File: src/rtl/load_store_ctrl_pkg.sv
// ---- load_store_ctrl_pkg : shared encodings for the load/store controller (rev 1.0) ----
`default_nettype none

package load_store_ctrl_pkg;

   // req_size[1:0] is log2 of the access byte count
   localparam logic [1:0] SZ_B = 2'd0;
   localparam logic [1:0] SZ_H = 2'd1;
   localparam logic [1:0] SZ_W = 2'd2;
   localparam logic [1:0] SZ_D = 2'd3;

   localparam int UNS_BIT = 2;

   localparam logic [1:0] ERR_OK       = 2'd0;
   localparam logic [1:0] ERR_MISALIGN = 2'd1;
   localparam logic [1:0] ERR_TIMEOUT  = 2'd2;
   localparam logic [1:0] ERR_SIZE     = 2'd3;

   typedef enum logic [1:0] {
      ST_IDLE   = 2'd0,
      ST_ACCESS = 2'd1,
      ST_RESP   = 2'd2
   } state_t;

   function automatic logic [7:0] lane_mask(input logic [1:0] lg_size);
      logic [7:0] m;
      case (lg_size)
         SZ_B:    m = 8'h01;
         SZ_H:    m = 8'h03;
         SZ_W:    m = 8'h0F;
         SZ_D:    m = 8'hFF;
         default: m = 8'h00;
      endcase
      return m;
   endfunction

endpackage

`default_nettype wire

File: src/rtl/load_store_ctrl_if.sv
// ---- load_store_ctrl_if : CPU request/response and memory bus signals (rev 1.0) ----
`default_nettype none

interface load_store_ctrl_if #(
   parameter int XLEN   = 32,
   parameter int ADDR_W = 32
) ();
   logic                req_valid;
   logic                req_ready;
   logic                req_wr;
   logic [2:0]          req_size;
   logic [ADDR_W-1:0]   req_addr;
   logic [XLEN-1:0]     req_wdata;
   logic                resp_valid;
   logic [XLEN-1:0]     resp_rdata;
   logic [1:0]          resp_err;
   logic                bus_en;
   logic                bus_wr;
   logic [ADDR_W-1:0]   bus_addr;
   logic [XLEN/8-1:0]   bus_be;
   logic [XLEN-1:0]     bus_wdata;
   logic [XLEN-1:0]     bus_rdata;
   logic                bus_ack;

   // master: requester and memory model; slave: the controller
   modport master (
      output req_valid, req_wr, req_size, req_addr, req_wdata, bus_rdata, bus_ack,
      input  req_ready, resp_valid, resp_rdata, resp_err,
             bus_en, bus_wr, bus_addr, bus_be, bus_wdata
   );

   modport slave (
      input  req_valid, req_wr, req_size, req_addr, req_wdata, bus_rdata, bus_ack,
      output req_ready, resp_valid, resp_rdata, resp_err,
             bus_en, bus_wr, bus_addr, bus_be, bus_wdata
   );
endinterface

`default_nettype wire

File: src/rtl/load_store_ctrl_extend.sv
// ---- load_extend : lane-shift and sign/zero-extend a raw bus word (rev 1.0) ----
`default_nettype none

module load_extend
   import load_store_ctrl_pkg::*;
#(
   parameter int XLEN  = 32,
   parameter int OFF_W = $clog2(XLEN/8)
) (
   input  logic [XLEN-1:0]  raw,
   input  logic [OFF_W-1:0] off,
   input  logic [1:0]       lg_size,
   input  logic             uns,
   output logic [XLEN-1:0]  data
);
   logic [XLEN-1:0] shifted;

   always_comb begin
      shifted = raw >> {off, 3'b000};
      data    = shifted;
      case (lg_size)
         SZ_B: data = uns ? XLEN'(shifted[7:0])  : XLEN'($signed(shifted[7:0]));
         SZ_H: data = uns ? XLEN'(shifted[15:0]) : XLEN'($signed(shifted[15:0]));
         SZ_W: data = uns ? XLEN'(shifted[31:0]) : XLEN'($signed(shifted[31:0]));
         SZ_D: data = shifted;
         default: data = shifted;
      endcase
   end
endmodule

`default_nettype wire

File: src/rtl/load_store_ctrl.sv
// ---- load_store_ctrl : handshaked load/store controller with bus timeout (rev 1.0) ----
`default_nettype none

module load_store_ctrl
   import load_store_ctrl_pkg::*;
#(
   parameter int XLEN    = 32,
   parameter int ADDR_W  = 32,
   parameter int TIMEOUT = 15
) (
   input  logic                CLK,
   input  logic                rst,
   load_store_ctrl_if.slave    lsc
);
   localparam int         NB     = XLEN / 8;
   localparam int         OFF_W  = $clog2(NB);
   localparam logic [1:0] SZ_MAX = 2'(OFF_W);

   state_t              state, state_nxt;
   logic                accept, start, finish;
   logic [1:0]          err_nxt;

   logic [OFF_W-1:0]    req_off;
   logic [1:0]          req_lg;
   logic                size_illegal, misalign;

   logic                r_wr;
   logic [2:0]          r_size;
   logic [OFF_W-1:0]    r_off;
   logic [7:0]          r_cnt;
   logic                r_bus_en, r_bus_wr;
   logic [ADDR_W-1:0]   r_bus_addr;
   logic [NB-1:0]       r_bus_be;
   logic [XLEN-1:0]     r_bus_wdata;
   logic                r_resp_valid;
   logic [XLEN-1:0]     r_resp_rdata;
   logic [1:0]          r_resp_err;
   logic [XLEN-1:0]     ext_data;

   assign req_off = lsc.req_addr[OFF_W-1:0];
   assign req_lg  = lsc.req_size[1:0];

   // Unsigned loads of full width are meaningless, and stores have no unsigned form
   assign size_illegal = (req_lg > SZ_MAX) ||
                         (lsc.req_size[UNS_BIT] && (lsc.req_wr || (req_lg == SZ_MAX)));
   assign misalign     = |(req_off & OFF_W'((4'd1 << req_lg) - 4'd1));

   always_ff @(posedge CLK or negedge rst) begin
      if (!rst) state <= ST_IDLE;
      else      state <= state_nxt;
   end

   always_comb begin
      state_nxt = state;
      accept    = 1'b0;
      start     = 1'b0;
      finish    = 1'b0;
      err_nxt   = ERR_OK;
      case (state)
         ST_IDLE: begin
            if (lsc.req_valid) begin
               accept = 1'b1;
               if (size_illegal) begin
                  state_nxt = ST_RESP;
                  finish    = 1'b1;
                  err_nxt   = ERR_SIZE;
               end else if (misalign) begin
                  state_nxt = ST_RESP;
                  finish    = 1'b1;
                  err_nxt   = ERR_MISALIGN;
               end else begin
                  state_nxt = ST_ACCESS;
                  start     = 1'b1;
               end
            end
         end
         ST_ACCESS: begin
            if (lsc.bus_ack) begin
               state_nxt = ST_RESP;
               finish    = 1'b1;
            end else if (r_cnt == 8'(TIMEOUT - 1)) begin
               state_nxt = ST_RESP;
               finish    = 1'b1;
               err_nxt   = ERR_TIMEOUT;
            end
         end
         ST_RESP: state_nxt = ST_IDLE;
         default: state_nxt = ST_IDLE;
      endcase
   end

   load_extend #(.XLEN(XLEN), .OFF_W(OFF_W)) u_extend (
      .raw     (lsc.bus_rdata),
      .off     (r_off),
      .lg_size (r_size[1:0]),
      .uns     (r_size[UNS_BIT]),
      .data    (ext_data)
   );

   always_ff @(posedge CLK or negedge rst) begin
      if (!rst) begin
         r_wr         <= 1'b0;
         r_size       <= '0;
         r_off        <= '0;
         r_cnt        <= '0;
         r_bus_en     <= 1'b0;
         r_bus_wr     <= 1'b0;
         r_bus_addr   <= '0;
         r_bus_be     <= '0;
         r_bus_wdata  <= '0;
         r_resp_valid <= 1'b0;
         r_resp_rdata <= '0;
         r_resp_err   <= ERR_OK;
      end else begin
         r_resp_valid <= finish;

         if (accept) begin
            r_wr   <= lsc.req_wr;
            r_size <= lsc.req_size;
            r_off  <= req_off;
            r_cnt  <= '0;
         end else if (state == ST_ACCESS) begin
            r_cnt  <= r_cnt + 8'd1;
         end

         // Bus outputs are loaded once at accept and held flat through ACCESS
         if (start) begin
            r_bus_en    <= 1'b1;
            r_bus_wr    <= lsc.req_wr;
            r_bus_addr  <= {lsc.req_addr[ADDR_W-1:OFF_W], OFF_W'(0)};
            r_bus_be    <= NB'(lane_mask(req_lg) << req_off);
            r_bus_wdata <= lsc.req_wdata << {req_off, 3'b000};
         end else if (state_nxt != ST_ACCESS) begin
            r_bus_en    <= 1'b0;
            r_bus_wr    <= 1'b0;
            r_bus_addr  <= '0;
            r_bus_be    <= '0;
            r_bus_wdata <= '0;
         end

         if (finish) begin
            r_resp_err   <= err_nxt;
            r_resp_rdata <= ((err_nxt == ERR_OK) && !r_wr) ? ext_data : '0;
         end
      end
   end

   assign lsc.req_ready  = (state == ST_IDLE);
   assign lsc.resp_valid = r_resp_valid;
   assign lsc.resp_rdata = r_resp_rdata;
   assign lsc.resp_err   = r_resp_err;
   assign lsc.bus_en     = r_bus_en;
   assign lsc.bus_wr     = r_bus_wr;
   assign lsc.bus_addr   = r_bus_addr;
   assign lsc.bus_be     = r_bus_be;
   assign lsc.bus_wdata  = r_bus_wdata;
endmodule

`default_nettype wire

File: src/flat_wrapper.sv
// flat-port wrapper written by rule: the top's interface ports become plain ports
module load_store_ctrl_flat import load_store_ctrl_pkg::*;
#(
   parameter int XLEN    = 32,
   parameter int ADDR_W  = 32,
   parameter int TIMEOUT = 15
)
  (CLK, rst, lsc_req_valid, lsc_req_wr, lsc_req_size, lsc_req_addr, lsc_req_wdata, lsc_bus_rdata, lsc_bus_ack, lsc_req_ready, lsc_resp_valid, lsc_resp_rdata, lsc_resp_err, lsc_bus_en, lsc_bus_wr, lsc_bus_addr, lsc_bus_be, lsc_bus_wdata);
  load_store_ctrl_if #(.XLEN(XLEN), .ADDR_W(ADDR_W)) lsc_i ();
  input  logic CLK;
  input  logic rst;
  input wire logic [$bits(lsc_i.req_valid)-1:0] lsc_req_valid;
  input wire logic [$bits(lsc_i.req_wr)-1:0] lsc_req_wr;
  input wire logic [$bits(lsc_i.req_size)-1:0] lsc_req_size;
  input wire logic [$bits(lsc_i.req_addr)-1:0] lsc_req_addr;
  input wire logic [$bits(lsc_i.req_wdata)-1:0] lsc_req_wdata;
  input wire logic [$bits(lsc_i.bus_rdata)-1:0] lsc_bus_rdata;
  input wire logic [$bits(lsc_i.bus_ack)-1:0] lsc_bus_ack;
  output wire logic [$bits(lsc_i.req_ready)-1:0] lsc_req_ready;
  output wire logic [$bits(lsc_i.resp_valid)-1:0] lsc_resp_valid;
  output wire logic [$bits(lsc_i.resp_rdata)-1:0] lsc_resp_rdata;
  output wire logic [$bits(lsc_i.resp_err)-1:0] lsc_resp_err;
  output wire logic [$bits(lsc_i.bus_en)-1:0] lsc_bus_en;
  output wire logic [$bits(lsc_i.bus_wr)-1:0] lsc_bus_wr;
  output wire logic [$bits(lsc_i.bus_addr)-1:0] lsc_bus_addr;
  output wire logic [$bits(lsc_i.bus_be)-1:0] lsc_bus_be;
  output wire logic [$bits(lsc_i.bus_wdata)-1:0] lsc_bus_wdata;
  assign lsc_i.req_valid = lsc_req_valid;
  assign lsc_i.req_wr = lsc_req_wr;
  assign lsc_i.req_size = lsc_req_size;
  assign lsc_i.req_addr = lsc_req_addr;
  assign lsc_i.req_wdata = lsc_req_wdata;
  assign lsc_i.bus_rdata = lsc_bus_rdata;
  assign lsc_i.bus_ack = lsc_bus_ack;
  assign lsc_req_ready = lsc_i.req_ready;
  assign lsc_resp_valid = lsc_i.resp_valid;
  assign lsc_resp_rdata = lsc_i.resp_rdata;
  assign lsc_resp_err = lsc_i.resp_err;
  assign lsc_bus_en = lsc_i.bus_en;
  assign lsc_bus_wr = lsc_i.bus_wr;
  assign lsc_bus_addr = lsc_i.bus_addr;
  assign lsc_bus_be = lsc_i.bus_be;
  assign lsc_bus_wdata = lsc_i.bus_wdata;
  load_store_ctrl #(.XLEN(XLEN), .ADDR_W(ADDR_W), .TIMEOUT(TIMEOUT)) u_core (.CLK(CLK), .rst(rst), .lsc(lsc_i));
endmodule
File: config.mk
export PLATFORM = ihp-sg13g2
export DESIGN_NAME = load_store_ctrl_flat
export DESIGN_NICKNAME = d
export VERILOG_FILES = /design/src/rtl/load_store_ctrl_pkg.sv /design/src/rtl/load_store_ctrl_if.sv /design/src/rtl/load_store_ctrl_extend.sv /design/src/rtl/load_store_ctrl.sv /design/src/flat_wrapper.sv
export SDC_FILE = /design/constraint.sdc
export NUM_CORES = 1
export LEC_CHECK = 0
export ABC_AREA = 1
export BUFFER_PORTS_ARGS = -buffer_cell sg13g2_buf_2
export CAP_MARGIN = 20
export CORE_AREA = 20 20 191 143
export CTS_CLUSTER_DIAMETER = 100
export CTS_CLUSTER_SIZE = 7
export DETAILED_ROUTE_END_ITERATION = 16
export DIE_AREA = 0 0 211 163
export PLACE_DENSITY = 0.94
export SETUP_SLACK_MARGIN = 0.02
export SKIP_LAST_GASP = 1
export SYNTH_ARGS = -nofsm -noshare
export SYNTH_HDL_FRONTEND = slang
export SYNTH_SLANG_ARGS = --single-unit
export TNS_END_PERCENT = 10
File: constraint.sdc
create_clock -name CLK -period 2.64 [get_ports CLK]
set_input_delay 0.264 -clock CLK [delete_from_list [all_inputs] [get_ports CLK]]
set_output_delay 0.264 -clock CLK [all_outputs]
set_load 0.02 [all_outputs]
# == After elaboration in Yosys (flattened, before gate mapping) ==
# Index checks and enable logic that the tools add are counted.
# word_totals
ram_bits,0
rom_bits,0
mem_count,0
output_inout_bits,106
latchBits,0
elab_cells,83
register_bits,121
# classes
n_shift,4
n_addsub,2
div,0
bitwise_logic,1
muxes,40
n_reduce_logical,13
mul,0
n_lt_le_gt_ge,1
n_eq_ne,9
# op_table
operator,n
2-to-1 mux 32 bit,6
one-hot mux 32 bit (3 select lines),1
one-hot mux 8 bit (4 select lines),1
left shift 32 x 5 -> 32 bit,1
>> shifter 32 x 5 -> 32 bit,1
2-to-1 mux 8 bit,3
2-to-1 mux 2 bit,9
2-to-1 mux 1 bit,15
"adder 8 x 1 -> 8 bit, second input constant",1
"equality test 2 bit, second input constant",4
"equality test 8 x 4 -> 1 bit, second input constant",1
logical NOT 2 bit,4
2-to-1 mux 4 bit,2
one-hot mux 2 bit (2 select lines),2
left shift 8 x 2 -> 4 bit,1
"equality test 2 x 1 -> 1 bit, second input constant",3
nonzero test 2 bit,2
OR reduction 2 bit,2
bitwise AND 2 bit,1
"> comparator 2 bit, second input constant",1
logical AND 1 bit,2
logical OR 1 bit,2
"inequality test 2 x 1 -> 1 bit, second input constant",1
one-hot mux 1 bit (2 select lines),1
3 further kinds,3

# == Depth between registers and ports, before layout ==
# Gate-level depths: netlist of the first run.
# depth
word_depth,11
mapped_depth,12

# == By module ==
# Synthesis of the first run repeated with hierarchy kept, for this count alone.
# hier_totals
hier_cells,845
hier_area_um2,11788.0
# modules_own_cells
module,cells_per_inst,n_inst,area_per_inst_um2
load_store_ctrl,682,1,10349.2
load_extend,163,1,1438.8

# == Worst setup path after synthesis of the first run ==
# OpenSTA, ideal clock, no wires.
# synth_path
path_kind,register -> register
from,"register, netlist name u_core.lsc.resp_valid"
to,register u_core.r_bus_wdata[10] (netlist: u_core.lsc.bus_wdata[10])
setup_slack_ns,1.490
arrival_ns,1.023
n_path_buf,1
synth_period_minus_slack_ns,1.150
setup_ns,0.127
path_stages_with_launch,9
path_cell_list,dfrbpq_1 nor2_2 nand2_2 inv_4 nand3_1 nor2_2 buf_4 inv_2 o21ai_1
# synth_rtl
element,line_no,text
to (signal assigned),load_store_ctrl.sv:132,"r_bus_wdata <= lsc.req_wdata << {req_off, 3'b000};"
to (decl),load_store_ctrl.sv:34,logic [XLEN-1:0] r_bus_wdata;

# == Worst setup path in the final report of the first run ==
# layout_path
from,register u_core.r_cnt[0]
to,register u_core.r_bus_addr[8] (netlist: u_core.lsc.bus_addr[8])
# layout_between
elab_chain_cells,6
# layout_lines
element,line_no,text
from (decl),load_store_ctrl.sv:30,logic [7:0] r_cnt;
from (signal assigned),load_store_ctrl.sv:123,r_cnt <= r_cnt + 8'd1;
equality test 8 x 4 -> 1 bit,load_store_ctrl.sv:81,end else if (r_cnt == 8'(TIMEOUT - 1)) begin
2-to-1 mux 2 bit,load_store_ctrl.sv:81,
2-to-1 mux 2 bit,load_store_ctrl.sv:78,if (lsc.bus_ack) begin
one-hot mux 2 bit (2 select lines),load_store_ctrl.sv:59,case (state)
inequality test 2 x 1 -> 1 bit,load_store_ctrl.sv:133,end else if (state_nxt != ST_ACCESS) begin
nonzero test 2 bit (no source line),-,
to (signal assigned),load_store_ctrl.sv:130,"r_bus_addr <= {lsc.req_addr[ADDR_W-1:OFF_W], OFF_W'(0)};"
to (decl),load_store_ctrl.sv:32,logic [ADDR_W-1:0] r_bus_addr;
# Every way passes these cells.
# A chain may end at the register's enable or synchronous reset.

==> impl_metrics.csv, run 1 <==
group,metric,value,unit
cells_and_area,final_common_cell,"sg13g2_nand2_1",
pwr,share_comb_of_total_power,0.158,
clocking,tritoncts,"done",
global_route,track_usage,0.116,
outcome,outcome,"complete, but fails checks",
clocking,post_cts.repair.setup_buffers,0,
global_route,global_route.overflow_total,0,
clocking,cts-root-to-sink-buffers,3,
sta,finalHoldViolations,0,
pwr,p_int,4.93,mW
critical_path,timing.critical_path.from,"u_core.r_cnt[0]",
sta,period_minus_slack,1.70,ns
outcome,failed_checks,"fanout limit",
die,core.rowCount,31,
global_route,grt_antenna_before_repair,0,
sta,setup_viol_count_final,0,
sta,unrepaired_setup_endpoints_after_global_routing,"false",
cells_and_area,antenna_cells,0,
global_route,grt_pass1_vias,6295,
clocking,ctsResizeCount,0,
worst_hold_path,hold_path_startpoint,"lsc_req_addr[28]",
die,placeableCoreArea,0.0200,mm^2
placed_design,placement.io_buffers,207,
pwr,powerDensity,438,mW/mm^2
synthesis,synth_seq_area_share,0.524,
cells_and_area,layout-area-overhead-vs-synth,32.3,%
run,maxCapViolCount,0,
critical_path,critical_path.slowest_cell,"sg13g2_nor2_1",
drt,first_pass_iters,5,
pwr,power.leakage,467,nW
synthesis,synth-seq-cells,118,
critical_path,r2r_start,"u_core.r_cnt[0]",
sta,worst_margin_pin_slew,0.334,ns
drt,routed_via_density,5.93,
cells_and_area,layout.cells.non_filler,1060,
drt,drtIter0Drc,463,
die,initial_core_util,0.553,
sta,slew-limit-headroom,0.867,
cells_and_area,drive_above_1_share,0.252,
cells_and_area,layout.cells.most_common_list,"sg13g2_nand2_1 (214), sg13g2_buf_2 (207), sg13g2_dfrbpq_1 (118), sg13g2_inv_1 (92), sg13g2_o21ai_1 (92)",
drt,antenna_violating_nets_post_route,0,
critical_path,maximum_net_fanout_on_the_critical_path,8,
clocking,post_cts_hold_buffer_count,0,
sta,fmax,588,MHz
global_route,grt_first_pass_wirelength,45100,um
critical_path,sum_of_buffers_and_inverters_on_the_critical_path,4,
cells_and_area,layout.nets,1156,
synthesis,synth.avg_cell_area,14.4,um^2
drt,drc,0,
sta,drv_fanout,1,
die,die-width,211,um
clocking,cts-htree-levels,5,
synthesis,ys.warnings.count,1,
clocking,clk_pin_slew_worst_paths,0.03,ns
sta,fin_worst_skew,0.00751,ns
critical_path,path_class,"reg2reg",
drt,finalWirelength,30200,um
clocking,cts_sink_cnt,118,
placed_design,globalplace.congestion,0.623,
placed_design,dp_hpwl,23100,um
critical_path,critical-path-top-delay-family,"buffers and inverters",
clocking,source_to_sink_clock_delay_at_the_later_pin_of_the_worst_skew_pair,0.37,ns
die,tap-cell-count,0,
critical_path,worst_setup_path_end_kind,"flip-flop",
pwr,power.sequential.fraction,0.445,
cells_and_area,fillerInstances,825,
synthesis,postSynthCellCount,765,
drt,routed-via-count,6288,
synthesis,synth_area,0.0110,mm^2
die,fp.dieH,163,um
worst_hold_path,hold_class,"in2reg",
clocking,cts_made_buffers,49,
drt,route.detailed.wl_per_inst,28.5,um
pwr,power.clock.fraction,0.396,
global_route,grt_max_degree,17,
pwr,power_switching,1.47,mW
sta,setup_total_negative_slack,0,ns
critical_path,critPathArrivalTime,1.92,ns
pwr,switching_power_share_of_the_total,0.229,
placed_design,dpl.cell_count,1001,
die,floorplan.die_area,0.0344,mm^2
critical_path,worstPathRequired,2.86,ns
critical_path,timing.critical_path.from_type,"flip-flop",
clocking,clock-root-buffer,"sg13g2_buf_8",
critical_path,critical_path_cell_by_cell,"inv_1 -> nand2_1 -> nor2_1 -> nand2_1 -> nand2b_1 -> nor2_1 -> buf_1 -> buf_1 -> buf_1 -> nand2_1 -> o21ai_1",
sta,timing.final.max_slew_violations,0,
synthesis,yosysUniqueCellTypes,24,
pwr,ir_worst_vdd,26.6,mV
critical_path,slowest_delay,0.28,ns
sta,min_period_over_period,0.644,
die,num_io_pins,210,
## power groups by stage
stage	combinational, mW	clock (mW)	sequential (mW)
after floorplan	0.501	0	2.96
after global placement	0.970	0	2.86
after detailed placement	0.994	0	2.87
after CTS	1.01	2.54	2.85
after global routing	1.10	2.64	2.87
final	1.01	2.54	2.85
## layer usage
| metal | global-route usage | wire (um) |
|---|---|---|
| Metal3 | 0.187 | 13600 |
| Metal5 | 0.00161 | 186 |
| Metal4 | 0.00158 | 1160 |
| Metal2 | 0.284 | 15300 |
## metrics by stage
stage | utilization | instance area, um^2 | worst slack [ns] | hold slack, ns | power, mW
6_report | 0.732 | 14600 | 0.939 | 0.0682 | 6.40
5_1_grt | 0.732 | 14600 | 0.755 | 0.0552 | 6.61
4_1_cts | 0.732 | 14600 | 0.958 | 0.0562 | 6.40
3_5_place_dp | 0.654 | 13100 | 0.852 | 0.281 | 3.86
3_3_place_gp | 0.654 | 13100 | 0.982 | 0.276 | 3.83
2_1_floorplan | - | 11000 | 1.49 | 0.268 | 3.46
## cell usage after synthesis, drive strengths merged
master	number	share of area
a21o	8	0.0092
a21oi	36	0.030
a22oi	6	0.0059
and2	1	0.00082
buf	52	0.041
dfrbpq	118	0.52
inv	86	0.043
mux2	8	0.013
nand2	217	0.14
nand2b	18	0.015
nand3	67	0.055
nand4	8	0.0079
nor2	27	0.019
nor2b	10	0.0082
nor3	9	0.0074
nor4	1	0.00099
o21ai	92	0.076
tielo	1	0.00066
## flip-flops by register name, summed over array words and instances, names as in the netlist, 2 cells and up
name                   count
u_core.r_size              3
u_core.lsc.resp_rdata     32
u_core.lsc.resp_err        2
u_core.lsc.bus_be          4
u_core.r_cnt               8
u_core.lsc.bus_wdata      32
u_core.r_off               2
u_core.lsc.bus_addr       30
## worst paths after layout
kind                                             to  slack [ns]  cells past startpoint
max                          u_core.lsc.bus_addr[8]        0.94                     11
max in group asynchronous     u_core.lsc.resp_valid        1.68                      4
min reg2reg                 u_core.lsc.bus_addr[26]        0.29                      2
min                         u_core.lsc.bus_addr[28]        0.07                      3
min in group asynchronous  u_core.lsc.bus_wdata[31]        0.17                      1
max reg2reg                  u_core.lsc.bus_addr[8]        0.94                     11
## cells by family (layout without fill, tap and decap cells)
logic type             Yosys count  in the layout  share of synthesized area
other                            1              2                   0.000657
muxes                            8              8                     0.0131
buffers and inverters          138            432                     0.0845
AOI/OAI and AO/OA              142            142                      0.120
DFF                            118            118                      0.524
and+or+nand+nor                358            358                      0.258
## worst min-delay path: stages
cell	delay (ns)
sg13g2_buf_2	0.06
sg13g2_inv_1	0.03
sg13g2_o21ai_1	0.05
## area by class of cell
class,instances,area [um^2],share of cell area
tie,2,14.5,0.000993
clock buffer,49,1500,0.103
timing repair buffer,287,2460,0.168
multi-input combinational,508,4320,0.296
inverter,86,479,0.0328
sequential,118,5780,0.396
clock inverter,10,54.4,0.00373
No activity file was read; power rests on OpenSTA's default activity.
==> inputs of run 2 (changes only) <==
- ABC_AREA: 1 -> 0
- CORE_AREA: 20 20 191 143 -> 20 20 201 150
- DIE_AREA: 0 0 211 163 -> 0 0 221 170
- PLACE_DENSITY: 0.94 -> 0.87
- clock period: 2.64 -> 1.5 ns (I/O delays scaled with it)
==> impl_metrics.csv, run 2 <==
group,metric,value,unit
outcome,outcome,"complete, but fails checks",
outcome,failed_checks,"fanout limit",
drt,routed-via-count,5911,
pwr,share_comb_of_total_power,0.149,
drt,antenna_violating_nets_post_route,0,
die,placeableCoreArea,0.0225,mm^2
cells_and_area,fillerInstances,1002,
placed_design,dp_hpwl,22300,um
cells_and_area,final_common_cell,"sg13g2_buf_2",
sta,unrepaired_setup_endpoints_after_global_routing,"true",
clocking,cts_made_buffers,49,
pwr,power.sequential.fraction,0.441,
drt,route.detailed.wl_per_inst,31.4,um
sta,setup_viol_count_final,0,
worst_hold_path,whs_path_depth,2,
critical_path,critPathArrivalTime,1.64,ns
synthesis,yosys_most_used_dff,"sg13g2_dfrbpq_1",
cells_and_area,antenna_cells,0,
critical_path,number_of_cells_on_the_worst_reg_to_reg_path,7,
die,die-width,221,um
drt,routed_via_density,6.15,
synthesis,post_synthesis_cell_type_with_the_largest_combined_area,"sg13g2_dfrbpq_1",
die,tap-cell-count,0,
synthesis,synth.avg_cell_area,17.2,um^2
pwr,power_switching,2.31,mW
clocking,clock-root-buffer,"sg13g2_buf_8",
worst_hold_path,hold_class,"in2reg",
global_route,grt_use_metal4,0.00297,
critical_path,reg2reg_slack,0.08,ns
die,floorplan.die_area,0.0376,mm^2
cells_and_area,layout-area-overhead-vs-synth,39.8,%
sta,slew-limit-headroom,0.867,
sta,drv_fanout,1,
critical_path,regToRegEndpoint,"u_core.lsc.resp_rdata[27]",
global_route,grt_antenna_before_repair,0,
synthesis,synth_area,0.0106,mm^2
clocking,source_to_sink_clock_delay_at_the_later_pin_of_the_worst_skew_pair,0.36,ns
pwr,ir_worst_vdd,8.64,mV
critical_path,path_class,"reg2reg",
pwr,power.clock.fraction,0.410,
synthesis,synth-seq-cells,118,
sta,finalHoldViolations,0,
critical_path,timing.critical_path.from_type,"flip-flop",
sta,timing.final.max_slew_violations,0,
global_route,grt_pass1_vias,6079,
synthesis,postSynthCellCount,616,
synthesis,ys.warnings.count,1,
critical_path,worst_setup_path_end_kind,"flip-flop",
cells_and_area,drive_above_1_share,0.279,
worst_hold_path,hold_path_startpoint,"lsc_req_wdata[0]",
pwr,p_int,8.49,mW
drt,finalWirelength,30200,um
clocking,clk_pin_slew_worst_paths,0.02,ns
global_route,global_route.overflow_total,0,
sta,fin_worst_skew,0.00781,ns
synthesis,synth_top_area_frac,0.544,
sta,period_minus_slack,1.42,ns
sta,fmax,706,MHz
synthesis,synth_seq_area_share,0.544,
pwr,switching_power_share_of_the_total,0.214,
clocking,post_cts.repair.setup_buffers,0,
global_route,globalRoutemetal3Util,0.168,
die,initial_core_util,0.472,
cells_and_area,postLayoutCoreUtil,0.659,
sta,worst_margin_pin_slew,0.334,ns
drt,drc,0,
die,fp.dieH,170,um
clocking,tritoncts,"done",
cells_and_area,layout.nets,1057,
clocking,cts-htree-levels,5,
global_route,track_usage,0.105,
sta,min_period_over_period,0.945,
synthesis,yosysUniqueCellTypes,31,
drt,first_pass_iters,5,
worst_hold_path,timing.hold.worst_endpoint,"u_core.lsc.bus_wdata[0]",
drt,drtIter0Drc,407,
placed_design,placement.io_buffers,207,
synthesis,synth.top_cells.by_count,"sg13g2_dfrbpq_1 (118), sg13g2_o21ai_1 (74), sg13g2_a22oi_1 (66)",
pwr,report.power.total,10.8,mW
synthesis,synth_most_common_cell,"sg13g2_dfrbpq_1",
die,core.rowCount,33,
global_route,grt_first_pass_wirelength,44300,um
placed_design,globalplace.congestion,0.623,
clocking,cts_sink_cnt,118,
die,num_io_pins,210,
synthesis,synthTopCellsByArea,"sg13g2_dfrbpq_1 (54%), sg13g2_a22oi_1 (6.7%), sg13g2_o21ai_1 (6.3%), sg13g2_mux2_1 (5.1%), sg13g2_a21oi_1 (3.0%)",
pwr,powerDensity,727,mW/mm^2
critical_path,worstPathRequired,1.72,ns
critical_path,r2r_start,"u_core.r_cnt[5]",
global_route,most_used_layer_global_route,"Metal2",
cells_and_area,layout.cells.most_common_list,"sg13g2_buf_2 (213), sg13g2_dfrbpq_1 (118), sg13g2_buf_1 (92), sg13g2_o21ai_1 (74), sg13g2_a22oi_1 (66)",
global_route,metal2_usage,0.259,
pwr,power.leakage,619,nW
run,maxCapViolCount,0,
critical_path,maximum_net_fanout_on_the_critical_path,8,
clocking,cts-root-to-sink-buffers,3,
global_route,grt_max_degree,17,
-- run 2: cell types whose count changed in the layout (fill, tap and decap cells not counted), sizes merged, moves of 23 or more --
cell and change:
a22oi +60, mux2 +23, dlygate4sd3 +35, nand2 -180, inv -35, nand3 -33
-- run 2: area by class of cell --
class / count / area (um^2) / share of cell area
Clock buffer: 49 / 1500 / 0.101
Clock inverter: 10 / 54.4 / 0.00367
Inverter: 51 / 278 / 0.0187
Multi-Input combinational cell: 390 / 4030 / 0.271
Sequential cell: 118 / 5780 / 0.389
Tie cell: 2 / 14.5 / 0.000978
Timing Repair Buffer: 341 / 3190 / 0.215
-- run 2: worst max-delay path: stages, from the launching register on --
cell and delay [ns]:
sg13g2_dfrbpq_1 0.20, sg13g2_or2_1 0.13, sg13g2_nor4_2 0.24, sg13g2_o21ai_1 0.11, sg13g2_nand3b_1 0.13, sg13g2_buf_1 0.15, sg13g2_buf_1 0.19, sg13g2_o21ai_1 0.14
-- run 2: kinds of logic (layout without fill, tap and decap cells) --
group                  after synthesis  count (layout)  synth area share
AO/OA/AOI/OAI                      194             194             0.185
XOR/XNOR                             4               4           0.00547
buffers and inverters              107             451            0.0762
flip-flops                         118             118             0.544
multiplexers                        31              31            0.0531
other                                1               2          0.000683
AND/OR/NAND/NOR                    161             161             0.136
-- run 2: worst max path at each step --
stage | slack [ns] | end | start
after floorplan | 0.33 | u_core.lsc.bus_wdata[0] | u_core.lsc.resp_valid
after global placement | 0.13 | u_core.lsc.bus_addr[27] | u_core.lsc.resp_valid
after detailed placement | 0.05 | u_core.lsc.bus_addr[27] | u_core.lsc.resp_valid
after CTS | 0.04 | u_core.lsc.bus_addr[27] | u_core.lsc.resp_valid
after global routing | -0.03 | u_core.lsc.resp_rdata[25] | u_core.r_cnt[5]
final | 0.08 | u_core.lsc.resp_rdata[27] | u_core.r_cnt[5]
-- run 2: through the flow --
stage | setup TNS [ns] | hold slack (ns) | cell area (um^2) | worst slack [ns] | cells
detailed placement | 0 | 0.275 | 12700 | 0.0540 | 867
global route | -0.0854 | 0.00345 | 14800 | -0.0303 | 961
floorplan | 0 | 0.247 | 10600 | 0.327 | 617
CTS | 0 | 0.00135 | 14800 | 0.0390 | 959
global placement | 0 | 0.272 | 12700 | 0.129 | 866
finish | 0 | 0.0191 | 14800 | 0.0831 | 961
-- run 2: metal layers --
layer / vias up / wire length, um
Metal1: 2937 / -
Metal2: 2786 / 15600
Metal3: 184 / 13500
Metal4: 4 / 1100
Metal5: - / 47
-- run 2: repair_timing --
| item | in CTS | in global routing |
|---|---|---|
| resized for setup | 0 | 1 |
| endpoints found under the hold margin | 33 | 2 |
| hold buffers | 33 | 2 |
| endpoints found under the setup margin | 0 | 21 |
-- run 2: power groups by stage --
stage	Sequential [mW]	Clock (mW)	Combinational (mW)
final	4.76	4.43	1.61
after global routing	4.78	4.61	1.76
after global placement	4.78	0	1.49
after CTS	4.76	4.44	1.59
after floorplan	4.85	0	0.872
after detailed placement	4.78	0	1.52
==> inputs of run 3 (changes only) <==
- CORE_AREA: 20 20 201 150 -> 20 20 208 155
- DIE_AREA: 0 0 221 170 -> 0 0 228 175
- PLACE_DENSITY: 0.87 -> 0.86
- SYNTH_HIERARCHICAL: not set -> 1
==> impl_metrics.csv, run 3 <==
group,metric,value,unit
worst_hold_path,hold_class,"in2reg",
cells_and_area,fillerInstances,1163,
die,num_io_pins,210,
synthesis,synth-seq-cells,118,
clocking,clk_pin_slew_worst_paths,0.02,ns
pwr,powerDensity,688,mW/mm^2
sta,timing.final.max_slew_violations,0,
die,initial_core_util,0.469,
clocking,clock-root-buffer,"sg13g2_buf_8",
critical_path,critical_path_cell_by_cell,"nor4_2 -> nand4_1 -> buf_1 -> buf_1 -> buf_1 -> buf_2 -> a22oi_1 -> a22oi_1",
synthesis,synth_top_area_frac,0.496,
drt,routed_via_density,6.37,
synthesis,yosysUniqueCellTypes,33,
drt,first_pass_iters,5,
global_route,grt_first_pass_wirelength,47900,um
clocking,cts_sink_cnt,118,
global_route,grt_use_metal4,0.00385,
synthesis,synthTopCellsByArea,"sg13g2_dfrbpq_1 (50%), sg13g2_o21ai_1 (8.2%), sg13g2_nand2_1 (5.5%), sg13g2_mux2_1 (5.0%), sg13g2_nand3_1 (4.8%)",
critical_path,worst_path_most_repeated_cell,"sg13g2_buf_1",
clocking,tritoncts,"done",
synthesis,synth_most_common_cell,"sg13g2_dfrbpq_1",
cells_and_area,drive_above_1_share,0.271,
outcome,outcome,"complete, but fails checks",
cells_and_area,layout.cells.most_common_list,"sg13g2_buf_2 (226), sg13g2_dfrbpq_1 (118), sg13g2_o21ai_1 (105), sg13g2_nand2_1 (89), sg13g2_buf_1 (82)",
sta,setup_viol_count_final,0,
sta,drv_fanout,1,
critical_path,worst_setup_path_end_kind,"flip-flop",
critical_path,critical-path-top-delay-family,"buffers and inverters",
critical_path,timing.critical_path.from_type,"flip-flop",
pwr,power.leakage,703,nW
clocking,cts-htree-levels,5,
placed_design,dp_hpwl,23400,um
synthesis,synth.avg_cell_area,16.4,um^2
global_route,grt_max_degree,17,
pwr,p_int,8.58,mW
cells_and_area,final_common_cell,"sg13g2_buf_2",
global_route,global_route.overflow_total,0,
die,placeableCoreArea,0.0248,mm^2
pwr,power.sequential.fraction,0.438,
run,maxCapViolCount,0,
clocking,source_to_sink_clock_delay_at_the_later_pin_of_the_worst_skew_pair,0.37,ns
global_route,most_used_layer_global_route,"Metal2",
drt,drc,0,
sta,worst_margin_pin_slew,0.319,ns
pwr,power_switching,2.35,mW
global_route,grt_antenna_before_repair,0,
critical_path,critical_path.slowest_cell,"sg13g2_dfrbpq_1",
sta,final.hold.worst_slack,0.0228,ns
synthesis,synth.top_cells.by_count,"sg13g2_dfrbpq_1 (118), sg13g2_o21ai_1 (105), sg13g2_nand2_1 (89)",
sta,finalHoldViolations,0,
synthesis,post_synthesis_cell_type_with_the_largest_combined_area,"sg13g2_dfrbpq_1",
die,tap-cell-count,0,
critical_path,path_class,"reg2reg",
critical_path,sum_of_buffers_and_inverters_on_the_critical_path,4,
pwr,ir_worst_vdd,20.5,mV
synthesis,synth_area,0.0116,mm^2
drt,drtIter0Drc,616,
cells_and_area,antenna_cells,0,
pwr,switching_power_share_of_the_total,0.215,
synthesis,ys.warnings.count,5,
pwr,power.clock.fraction,0.406,
critical_path,critPathArrivalTime,1.63,ns
cells_and_area,layout-area-overhead-vs-synth,36.4,%
sta,fin_worst_skew,0.0157,ns
clocking,cts_made_buffers,49,
critical_path,worstPathRequired,1.73,ns
die,core.rowCount,35,
sta,unrepaired_setup_endpoints_after_global_routing,"false",
critical_path,maximum_net_fanout_on_the_critical_path,8,
sta,setup_total_negative_slack,0,ns
synthesis,synth_seq_area_share,0.496,
global_route,grt_pass1_vias,6416,
global_route,track_usage,0.106,
sta,period_minus_slack,1.40,ns
sta,min_period_over_period,0.935,
outcome,failed_checks,"fanout limit",
drt,routed-via-count,6748,
die,fp.dieH,175,um
sta,fmax,713,MHz
cells_and_area,layout.nets,1156,
synthesis,yosys_most_used_dff,"sg13g2_dfrbpq_1",
clocking,cts-root-to-sink-buffers,3,
global_route,globalRoutemetal3Util,0.161,
critical_path,slowest_delay,0.22,ns
die,die-width,228,um
drt,finalWirelength,32700,um
drt,route.detailed.wl_per_inst,30.9,um
die,floorplan.die_area,0.0399,mm^2
synthesis,postSynthCellCount,712,
placed_design,globalplace.congestion,0.609,
drt,antenna_violating_nets_post_route,0,
global_route,metal2_usage,0.271,
pwr,share_comb_of_total_power,0.156,
sta,slew-limit-headroom,0.873,
placed_design,placement.io_buffers,207,
## run 3: per-layer routing
metal,up-vias,wire length (um)
Metal1,3223,-
Metal2,3118,16000
Metal3,399,14200
Metal4,8,2440
Metal5,-,63
## run 3: area by class of cell
| type | instances | area (um^2) | share of cell area |
|---|---|---|---|
| multi-input cells | 460 | 4730 | 0.298 |
| clock buffers | 49 | 1500 | 0.0947 |
| tie cells | 2 | 14.5 | 0.000914 |
| flip-flops and latches | 118 | 5780 | 0.364 |
| clock inverters | 10 | 54.4 | 0.00343 |
| inverters | 67 | 365 | 0.0230 |
| repair buffers | 354 | 3430 | 0.216 |
## run 3: metrics by stage
stage | power [mW] | area [um^2] | instances | setup WS (ns) | util
final | 10.9 | 15900 | 1060 | 0.0982 | 0.639
after global routing | 11.3 | 15900 | 1060 | 0.0552 | 0.639
after CTS | 10.9 | 15900 | 1061 | 0.111 | 0.640
after detailed placement | 6.42 | 13700 | 963 | -0.0474 | 0.551
after floorplan | 5.84 | 11700 | 713 | 0.356 | -
after global placement | 6.37 | 13700 | 961 | 0.190 | 0.551
## run 3: worst register-to-register path, delay by kind of cell, from the launching register on
kind                   cells  stage delay [ns]
buffers and inverters      4             0.55
and+or+nand+nor            2             0.34
DFF                        1             0.22
AOI/OAI and AO/OA          2             0.16
## run 3: final timing paths
check	startpoint	to	slack, ns	depth (start not counted)
setup / recovery	u_core/r_cnt[0]	u_core/lsc.bus_wdata[18]	0.1	8
hold / removal	lsc_req_wr	u_core/lsc.bus_wr	0.02	3
setup reg to reg	u_core/r_cnt[0]	u_core/lsc.bus_wdata[18]	0.1	8
max in group asynchronous	rst	u_core/lsc.resp_rdata[8]	0.95	3
min in group asynchronous	rst	u_core/r_cnt[2]	0.19	2
hold reg to reg	u_core/lsc.bus_wdata[4]	u_core/lsc.bus_wdata[4]	0.29	2
## run 3: timing repair
item / 4_1_cts / 5_1_grt
endpoints found under the setup margin: 8 / 5
pin swaps: 1 / 1
endpoints found under the hold margin: 38 / 0
hold buffers: 38 / 0
resized for setup: 1 / 1
setup buffers: 1 / 0
## run 3: power by group through the flow
stage | logic (mW) | registers [mW] | clock network (mW)
finish | 1.71 | 4.79 | 4.43
global route | 1.84 | 4.81 | 4.61
CTS | 1.67 | 4.79 | 4.46
detailed placement | 1.60 | 4.82 | 0
global placement | 1.56 | 4.81 | 0
floorplan | 0.962 | 4.88 | 0
## run 3: cell families after synthesis
group | count (synthesis) | synth area share
AND/OR/NAND/NOR | 252 | 0.191
AO/OA/AOI/OAI | 161 | 0.130
buffers and inverters | 133 | 0.0966
flip-flops | 118 | 0.496
multiplexers | 41 | 0.0778
XOR/XNOR | 6 | 0.00748
other | 1 | 0.000623
